[config.mk]
export PLATFORM = asap7
export DESIGN_NAME = stop_watch_display
export DESIGN_NICKNAME = d
export VERILOG_FILES = /design/src/rtl/stop_watch_display.sv
export SDC_FILE = /design/constraint.sdc
export NUM_CORES = 1
export LEC_CHECK = 0
export CAP_MARGIN = 5
export CORE_UTILIZATION = 55
export CORNER = WC
export CTS_CLUSTER_DIAMETER = 20
export DETAILED_ROUTE_END_ITERATION = 7
export DONT_BUFFER_PORTS = 1
export HOLD_SLACK_MARGIN = 15.0
export PLACE_DENSITY = 0.73
export RECOVER_POWER = 50
export SYNTH_ARGS = -nofsm -noshare
export SYNTH_HDL_FRONTEND = slang
export SYNTH_SLANG_ARGS = --single-unit
[constraint.sdc]
# times in ps, capacitances in fF
create_clock -name Clk -period 550 [get_ports Clk]
set_clock_uncertainty 15 [all_clocks]
set_input_delay 110 -clock Clk [delete_from_list [all_inputs] [get_ports Clk]]
set_output_delay 110 -clock Clk [all_outputs]
set_load 3 [all_outputs]
[src/rtl/stop_watch_display.sv]
// Stopwatch digit display: 7-segment decode, debounced LAP freeze/resume button,
// and a one-cycle pulse on every change of the incoming count.
module stop_watch_display #(
    parameter int DEBOUNCE_CYCLES = 1_000_000,
    parameter bit SEG_ACTIVE_LOW  = 1'b1
) (
    input  logic       Clk,
    input  logic       Clr,
    input  logic [2:0] Q_in,
    input  logic       Lap_n,
    output logic [6:0] HEX,
    output logic       Hold,
    output logic       Digit_Change
);

    localparam int              CNT_W    = $clog2(DEBOUNCE_CYCLES + 1);
    localparam logic [CNT_W-1:0] CNT_LAST = CNT_W'(DEBOUNCE_CYCLES - 1);

    localparam logic [0:0] ST_LIVE = 1'b0;
    localparam logic [0:0] ST_HOLD = 1'b1;

    localparam logic [6:0] SEG_ZERO  = 7'b0111111;
    localparam logic [6:0] HEX_RESET = SEG_ACTIVE_LOW ? ~SEG_ZERO : SEG_ZERO;

    logic             sync1_q, sync2_q;
    logic             stable_q, stable_d, stable_prev_q;
    logic [CNT_W-1:0] deb_cnt_q, deb_cnt_d;
    logic             press_q;
    logic [0:0]       state_q, state_d;
    logic [2:0]       disp_q, disp_d;
    logic [6:0]       hex_q, hex_d;
    logic [2:0]       q_prev_q;
    logic             chg_q;

    function automatic logic [6:0] seg_decode(input logic [2:0] val);
        case (val)
            3'd0:    seg_decode = SEG_ZERO;
            3'd1:    seg_decode = 7'b0000110;
            3'd2:    seg_decode = 7'b1011011;
            3'd3:    seg_decode = 7'b1001111;
            3'd4:    seg_decode = 7'b1100110;
            3'd5:    seg_decode = 7'b1101101;
            default: seg_decode = 7'b1000000;
        endcase
    endfunction

    // NOTE: every always_comb output gets a default first so no path can infer a latch.
    always_comb begin
        deb_cnt_d = '0;
        stable_d  = stable_q;
        if (sync2_q != stable_q) begin
            if (deb_cnt_q == CNT_LAST) stable_d = sync2_q;
            else                       deb_cnt_d = deb_cnt_q + 1'b1;
        end
    end

    always_comb begin
        state_d = state_q;
        disp_d  = disp_q;
        case (state_q)
            ST_LIVE: begin
                disp_d = Q_in;
                if (press_q) state_d = ST_HOLD;
            end
            ST_HOLD: if (press_q) state_d = ST_LIVE;
            default: state_d = ST_LIVE;
        endcase
        hex_d = SEG_ACTIVE_LOW ? ~seg_decode(disp_q) : seg_decode(disp_q);
    end

    // NOTE: sequential state uses non-blocking assignments so all flops sample pre-edge values.
    always_ff @(posedge Clk or posedge Clr) begin
        if (Clr) begin
            sync1_q       <= 1'b1;
            sync2_q       <= 1'b1;
            stable_q      <= 1'b1;
            stable_prev_q <= 1'b1;
            deb_cnt_q     <= '0;
            press_q       <= 1'b0;
            state_q       <= ST_LIVE;
            disp_q        <= 3'd0;
            hex_q         <= HEX_RESET;
            q_prev_q      <= 3'd0;
            chg_q         <= 1'b0;
        end else begin
            sync1_q       <= Lap_n;
            sync2_q       <= sync1_q;
            stable_q      <= stable_d;
            stable_prev_q <= stable_q;
            deb_cnt_q     <= deb_cnt_d;
            // Only the accepted falling edge (press) is an event; releases are ignored.
            press_q       <= stable_prev_q & ~stable_q;
            state_q       <= state_d;
            disp_q        <= disp_d;
            hex_q         <= hex_d;
            q_prev_q      <= Q_in;
            chg_q         <= (Q_in != q_prev_q);
        end
    end

    assign HEX          = hex_q;
    assign Hold         = (state_q == ST_HOLD);
    assign Digit_Change = chg_q;

endmodule
After elaboration in Yosys (flattened, before gate mapping)

Cells that the tools add are included.

Mux-type cells: 6
Reductions and logical operators: 2
Bitwise logic cells: 4
Equality and inequality tests: 8
$add $sub $neg: 1

Operator list:

| operator                                       | number |
|---|---|
| case mux 7 bit (6 select lines)                | 1 |
| two-way mux 20 bit                             | 2 |
| adder 20 x 1 -> 20 bit (second input constant) | 1 |
| == test 20 bit (second input constant)         | 1 |
| NOT 7 bit                                      | 1 |
| == test 3 x 2 -> 1 bit (second input constant) | 2 |
| == test 3 bit (second input constant)          | 2 |
| == test 3 x 1 -> 1 bit (second input constant) | 1 |
| logical NOT 3 bit                              | 1 |
| inequality test 3 bit                          | 1 |
| two-way mux 1 bit                              | 2 |
| NOT 1 bit                                      | 2 |
| case mux 1 bit (2 select lines)                | 1 |
| AND reduction 2 bit                            | 1 |
| bitwise AND 1 bit                              | 1 |
| inequality test 1 bit                          | 1 |

Register bits after elaboration: 40
Input bits: 6
Output and inout bits: 9
Logic and storage cells: 32

Longest topological paths before layout

Gate-level depths: netlist of the first run.

Depth after elaboration: 3
Depth in mapped cells: 6
Mapped depth without buffers: 4

Worst setup path before layout of the first run

Ideal clock, no wire load.

Path kind: reg2reg
Start point: reg deb_cnt_q[0]
End point: reg deb_cnt_q[13]
Buffers on the path: 2
Data arrival time: 385.7 ps
Setup slack: 116.1 ps
Period minus slack after synthesis: 433.9 ps
Stages on the path, launching flop included: 7
Library setup time: 33.3 ps
Data required time: 501.7 ps
Path through: DFFASRHQNx1 -> OR4x1 -> OR4x1 -> BUFx6f -> OAI21x1 -> OA211x2 -> BUFx2

Word-level cells in the longest chain between the ends: 3
Elaborated cells between the ends (all ways): 4
Those cells by class: add/sub: 1; eq/ne: 1; mux: 2

RTL lines:

| item                                                     | line   | RTL |
|---|---|---|
| start, declared                                          | 27     | `logic [CNT_W-1:0] deb_cnt_q, deb_cnt_d;` |
| start signal, assigned                                   | 90     | `deb_cnt_q <= deb_cnt_d;` |
| adder 20 x 1 -> 20 bit or == test 20 bit (tied branches) | 53, 52 |  |
| two-way mux 20 bit (*)                                   | 52     | `if (deb_cnt_q == CNT_LAST) stable_d = sync2_q;` |
| two-way mux 20 bit (*)                                   | 51     | `if (sync2_q != stable_q) begin` |
| net deb_cnt_d[13]                                        | 27     |  |

Mark *: on every way through the listed nets, which the timed path passes. The rest lies on a longest branch.
A chain may end at the register's enable or synchronous reset.

Worst setup path after layout of the first run

Start point: reg deb_cnt_q[0]
End point: reg deb_cnt_q[12]

The elaborated chain is that of the path after synthesis.

==> metrics.yaml, run 1 <==
gp_congestion: 0.5204
yosysSeqAreaShare_pct: 57.06
clk_latency_ps: 79
finalHoldViolCount: 0
die_area_um2: 78.55
synth.distinct_cells: 27
switching_share_pct: 33.14
p_int_mw: 0.05658
wl_m3_um: 192
final_layout_size_suffix_gt1_share_pct: 27.14
vdd_drop_max_uv: 946.6
synth.area.top_cells: "DFFASRHQNx1 (57%), OAI21x1 (4.5%), NAND2x1 (4.4%), XOR2x2 (3.1%), AND3x1 (3.0%)"
path_common_cell: "OR4x1"
initial_utilization_pct: 56.41
clkSinkCount: 39
synth-simple-area-share_pct: 19.86
fillers: 222
grt_use_total_pct: 6.288
p_leak_nw: 246.7
fmax_mhz: 2057
cts-root-buf: "BUFx2"
hpwl_um: 261.4
cp_max_fo: 10
synth_comb_area_leader: "simple AND/OR/NAND/NOR gates"
pin_count: 15
total_power_mw: 0.08499
crit_buf_inv: 0
core_um2: 45.93
ant_nets: 0
syn_to_final_growth_pct: 13.17
fin_nets: 205
relSlewSlack_pct: 14.61
cts_tree: "done"
grt_start_max_net_pins: 21
clock_power_share_pct: 34.7
fp-row-count: 25
antennaDiodeCount: 0
drv_slew: 0
synth.top_cell.area_share_pct: 57.06
critical-path-slowest-cell: "DFFASRHQNx1"
wire_per_inst_um: 1.478
drt_drc_violations_left: 0
finalSetupViolCount: 0
slowest_delay_ps: 133
required_ps: 586
arrival_ps: 522
startpoint_type: "flip-flop"
period_share_pct: 88.37
htree_levels: 2
tightest_slew_ps: 273.2
path_clk_slew_ps: 55
post-route-min-period_ps: 486.1
die_x_um: 8.863
cts_buffers: 5
grt_first_pass_wirelength_um: 616
pwr-share-comb_pct: 11.3
yosys_warnings: 1
synth_adder_area_share_pct: 0
place_ws_ps: 76.60
critical_path.cell_chain: "OR4x1, OR4x1, XOR2x2, AND2x2"
worst_hold_slack_ps: 33.38
regArea_um2: 14.78
p_seq_share_pct: 54.0
setup_tns_ps: 0
die_h_um: 8.863
finalCoreUtilization_pct: 63.84
critPathCaptureType: "flip-flop"
synth-compound-area-share_pct: 10.75
io_buffer_count: 0
grt_remaining_overflow: 0
drv_cap: 0
wl_m2_um: 134
rsz0062_at_grt: "no"
via_per_inst: 5.892
yosysTopAreaCell: "DFFASRHQNx1"
p_per_area_nw_per_um2: 2899
design_area_um2: 29.32
status: "complete, no violations"
cp_top_family: "simple AND/OR/NAND/NOR gates"
wl_um: 368
dpl-instance-area_um2: 28.15
switching_power_mw: 0.02816
dr_total_vias: 1467
grt_pass1_vias: 1365
m4_length_um: 29
clock_path_buffers: 2
dp.cells: 233
path_class: "flip-flop to flip-flop"
multi_input_area_um2: 9.375
ys_ff_latch: 39
drt_iter0_drc: 50
hold_class: "input pin to flip-flop"
avgSynthCellArea_um2: 0.1693
synthXorXnorAreaFrac_pct: 5.571
first_pass_iters: 3
syn-cell-area_um2: 25.91
synthesis.instances: 153
fin_ws_ps: 63.94
instances_no_fill: 249
[path summary, 6_finish.rpt]
check | startpoint | to | slack [ps] | cells past startpoint
max in group asynchronous | Clr | deb_cnt_q[8] | 253 | 3
min in group asynchronous | Clr | HEX[3] | 75 | 2
worst max-delay path | deb_cnt_q[0] | deb_cnt_q[12] | 64 | 4
worst max register to register | deb_cnt_q[0] | deb_cnt_q[12] | 64 | 4
worst min-delay path | Lap_n | sync1_q | 33 | 2
worst min register to register | sync1_q | sync2_q | 55 | 1
[state kept, by name, indices dropped and copies added (netlist names)]
register / count
Hold: 1
press_q: 1
q_prev_q: 3
stable_q: 1
stable_prev_q: 1
disp_q: 3
HEX: 6
Digit_Change: 1
deb_cnt_q: 20
sync1_q: 1
sync2_q: 1
[cell usage in the layout, fill, tap and decap left out, drive strengths merged, types with 4 or more instances in the layout]
cell / n
AND3: 10
DFFASRHQN: 39
TIEHI: 39
XNOR2: 4
AND2: 6
NAND2: 13
BUF: 15
OR2: 6
OR4: 6
OA21: 6
INV: 19
OR5: 4
XOR2: 5
OA211: 5
OR3: 7
OAI21: 10
[area by class of cell]
| cell class | instances | share of cell area (%) |
|---|---|---|
| Inverter | 17 | 2.536 |
| Multi-Input combinational cell | 87 | 31.97 |
| Sequential cell | 39 | 50.42 |
| Tap cell | 50 | 4.973 |
| Tie cell | 39 | 5.818 |
| Clock inverter | 2 | 0.5470 |
| Timing Repair Buffer | 10 | 2.486 |
| Clock buffer | 5 | 1.243 |
[cells by family after synthesis]
logic type      after synthesis
simple gates                 54
buf+inv                      26
xor+xnor                      9
other cells                   1
flops                        39
compound gates               24
[Yosys cell counts]
| cell | count |
|---|---|
| AND2x2 | 6 |
| AND3x1 | 9 |
| AND3x2 | 1 |
| AO21x1 | 1 |
| AOI21x1 | 1 |
| BUFx2 | 4 |
| BUFx3 | 1 |
| BUFx6f | 4 |
| DFFASRHQNx1 | 39 |
| INVx1 | 17 |
| NAND2x1 | 13 |
| NOR2x1 | 1 |
| NOR3x1 | 1 |
| OA211x2 | 5 |
| OA21x2 | 6 |
| OA31x2 | 1 |
| OAI21x1 | 10 |
| OR2x2 | 5 |
| OR2x6 | 1 |
| OR3x1 | 7 |
| OR4x1 | 4 |
| OR4x2 | 2 |
| OR5x1 | 3 |
| OR5x2 | 1 |
| TIEHIx1 | 1 |
| XNOR2x2 | 4 |
| XOR2x2 | 5 |
[what timing repair did]
action                    4_1_cts  5_1_grt
hold buffers                    9        0
setup buffers                   0        0
hold endpoints to repair       21        0
resized for setup               0        0
[routing by layer]
| metal | global-route usage (%) | share of wire (%) | vias to the layer above |
|---|---|---|---|
| M3 | 13.06 | 52 | 68 |
| M1 | - | - | 555 |
| M7 | 0 | 0 | - |
| M4 | 2.696 | 7.9 | 12 |
| M2 | 12.75 | 36 | 832 |
| M6 | 0 | 0 | 0 |
| M5 | 2.159 | 3.3 | 0 |
[power groups by stage]
stage,Sequential (mW),Clock [mW],Combinational (mW)
finish,0.0459,0.0295,0.00961
global route,0.0460,0.0316,0.0102
CTS,0.0459,0.0300,0.00959
detailed placement,0.0473,0,0.00862
global placement,0.0472,0,0.00845
floorplan,0.0471,0,0.00811
(Power assumes the default switching activity.)
==> run 2: changes to the inputs <==
CORE_ASPECT_RATIO = 2   (was not set)
RECOVER_POWER = 100   (was 50)
==> run 2 against run 1 <==
- hold slack got worse by 2.4 ps
- global-route usage about the same
- final cell count increased by 8.4%
- first-iteration DRC count is 20% lower
- non-clock buffer count unchanged
- highest routed layer unchanged
- via count fell by 0.89%
- largest power group unchanged
==> metrics.yaml, run 2 (synthesis gave the netlist of run 1 again) <==
status: "complete, no violations"  # unchanged
p_per_area_nw_per_um2: 3072  # was 2899 nW/µm²
cts_buffers: 5  # unchanged
first_pass_iters: 2  # was 3
setup_tns_ps: 0  # unchanged
fmax_mhz: 2095  # was 2057 MHz
top_register: "deb_cnt_q"  # unchanged
path_clk_slew_ps: 57  # was 55 ps
path_class: "flip-flop to flip-flop"  # unchanged
cts_resized: 0  # unchanged
fin_nets: 205  # unchanged
rsz0062_at_grt: "no"  # unchanged
wire_per_inst_um: 1.378  # was 1.478 µm
arrival_ps: 516  # was 522 ps
total_power_mw: 0.09226  # was 0.08499 mW
p_int_mw: 0.06279  # was 0.05658 mW
hpwl_um: 284.9  # was 261.4 µm
syn_to_final_growth_pct: 15.92  # was 13.17%
fp-row-count: 35  # was 25
finalSetupViolCount: 0  # unchanged
cp_max_fo: 10  # unchanged
via_per_inst: 5.385  # was 5.892
drt_drc_violations_left: 0  # unchanged
htree_levels: 2  # unchanged
grt_pass1_vias: 1515  # was 1365
clock_power_share_pct: 40.0  # was 34.7%
required_ps: 589  # was 586 ps
startpoint_type: "flip-flop"  # unchanged
cts-root-buf: "BUFx2"  # unchanged
worst_hold_slack_ps: 30.93  # was 33.38 ps
layout_common_cells: "DFFASRHQNx1 (39), TIEHIx1 (39), INVx1 (17)"  # unchanged
dr_total_vias: 1454  # was 1467
clkSinkCount: 39  # unchanged
grt_start_max_net_pins: 21  # unchanged
drt_iter0_drc: 40  # was 50
die_area_um2: 80.22  # was 78.55 µm²
relSlewSlack_pct: 14.96  # was 14.61%
pin_count: 15  # unchanged
die_h_um: 11.71  # was 8.863 µm
antennaDiodeCount: 0  # unchanged
largest_reg_flops: 20  # unchanged
critPathCaptureType: "flip-flop"  # unchanged
wl_um: 372  # was 368 µm
final_layout_size_suffix_gt1_share_pct: 27.50  # was 27.14%
post-route-min-period_ps: 477.3  # was 486.1 ps
clk_latency_ps: 80  # was 79 ps
finalHoldViolCount: 0  # unchanged
gp_congestion: 0.4948  # was 0.5204
slowest_delay_ps: 131  # was 133 ps
core_um2: 45.42  # was 45.93 µm²
switching_share_pct: 31.67  # was 33.14%
drv_cap: 0  # unchanged
clock_path_buffers: 2  # unchanged
p_leak_nw: 249.1  # was 246.7 nW
die_x_um: 6.853  # was 8.863 µm
p_seq_share_pct: 49.7  # was 54.0%
vdd_drop_max_uv: 1895  # was 946.6 µV
io_buffer_count: 0  # unchanged
finalCoreUtilization_pct: 66.13  # was 63.84%
drv_slew: 0  # unchanged
grt_first_pass_wirelength_um: 665  # was 616 µm
tightest_slew_ps: 272.1  # was 273.2 ps
switching_power_mw: 0.02922  # was 0.02816 mW
critical-path-slowest-cell: "DFFASRHQNx1"  # unchanged
path_common_cell: "OR4x1"  # unchanged
initial_utilization_pct: 57.05  # was 56.41%
ant_nets: 0  # unchanged
cts_tree: "done"  # unchanged
grt_remaining_overflow: 0  # unchanged
grt_use_total_pct: 6.319  # was 6.288%
hold_class: "input pin to flip-flop"  # unchanged
period_share_pct: 86.78  # was 88.37%
pwr-share-comb_pct: 10.3  # was 11.3%
critical_path.cell_chain: "OR4x1, OR4x1, XOR2x2, AND2x2"  # unchanged
[run 2: critical path, delay by kind of cell (launching register included)]
kind	cells	cell delay (ps)
and+or+nand+nor	3	235
xor gates and xnor gates	1	70
DFF	1	131
[run 2: power groups by stage]
stage / registers (mW) / clock network, mW / logic [mW]
floorplan: 0.0471 / 0 / 0.00811
global placement: 0.0472 / 0 / 0.00844
detailed placement: 0.0473 / 0 / 0.00854
CTS: 0.0459 / 0.0371 / 0.00952
global route: 0.0460 / 0.0392 / 0.0102
finish: 0.0459 / 0.0369 / 0.00951
[run 2: area by class of cell]
cell class                 instances  area [µm²]
clock buffer                       6      0.5686
clock inverter                     2      0.1750
fill                             257       15.38
inverter                          17      0.7436
multi-input combinational         87       9.287
sequential                        39       14.78
tap                               70       2.041
tie                               39       1.706
timing repair buffer              10      0.7290
[run 2: metrics by stage]
step                      cells  worst slack, ps  area (µm²)
final                       270            72.71       30.03
after global routing        270            56.24       30.03
after CTS                   270            72.30       30.14
after detailed placement    253            80.80       28.74
after global placement      253            86.74       28.74
after floorplan             191            116.1       27.57
[run 2: layer usage]
layer  global-route usage (%)  up-vias  wire, µm
M3                      14.88       53       225
M2                      10.98      830       112
M6                          0        0         0
M5                      3.311        0        19
M7                          0        -         0
M1                          -      556         -
M4                      1.363       15        15
[run 2: path summary, 6_finish.rpt]
path	start	to	slack [ps]	cells past startpoint
max in group asynchronous	Clr	deb_cnt_q[0]	254	3
setup reg to reg	deb_cnt_q[0]	deb_cnt_q[12]	73	4
hold reg to reg	sync1_q	sync2_q	54	1
min in group asynchronous	Clr	q_prev_q[0]	73	2
hold / removal	Lap_n	sync1_q	31	2
setup / recovery	deb_cnt_q[0]	deb_cnt_q[12]	73	4
[run 2: what timing repair did]
action,in CTS,in global routing
endpoints found under the hold margin,21,0
setup buffers,0,0
hold buffers,9,0
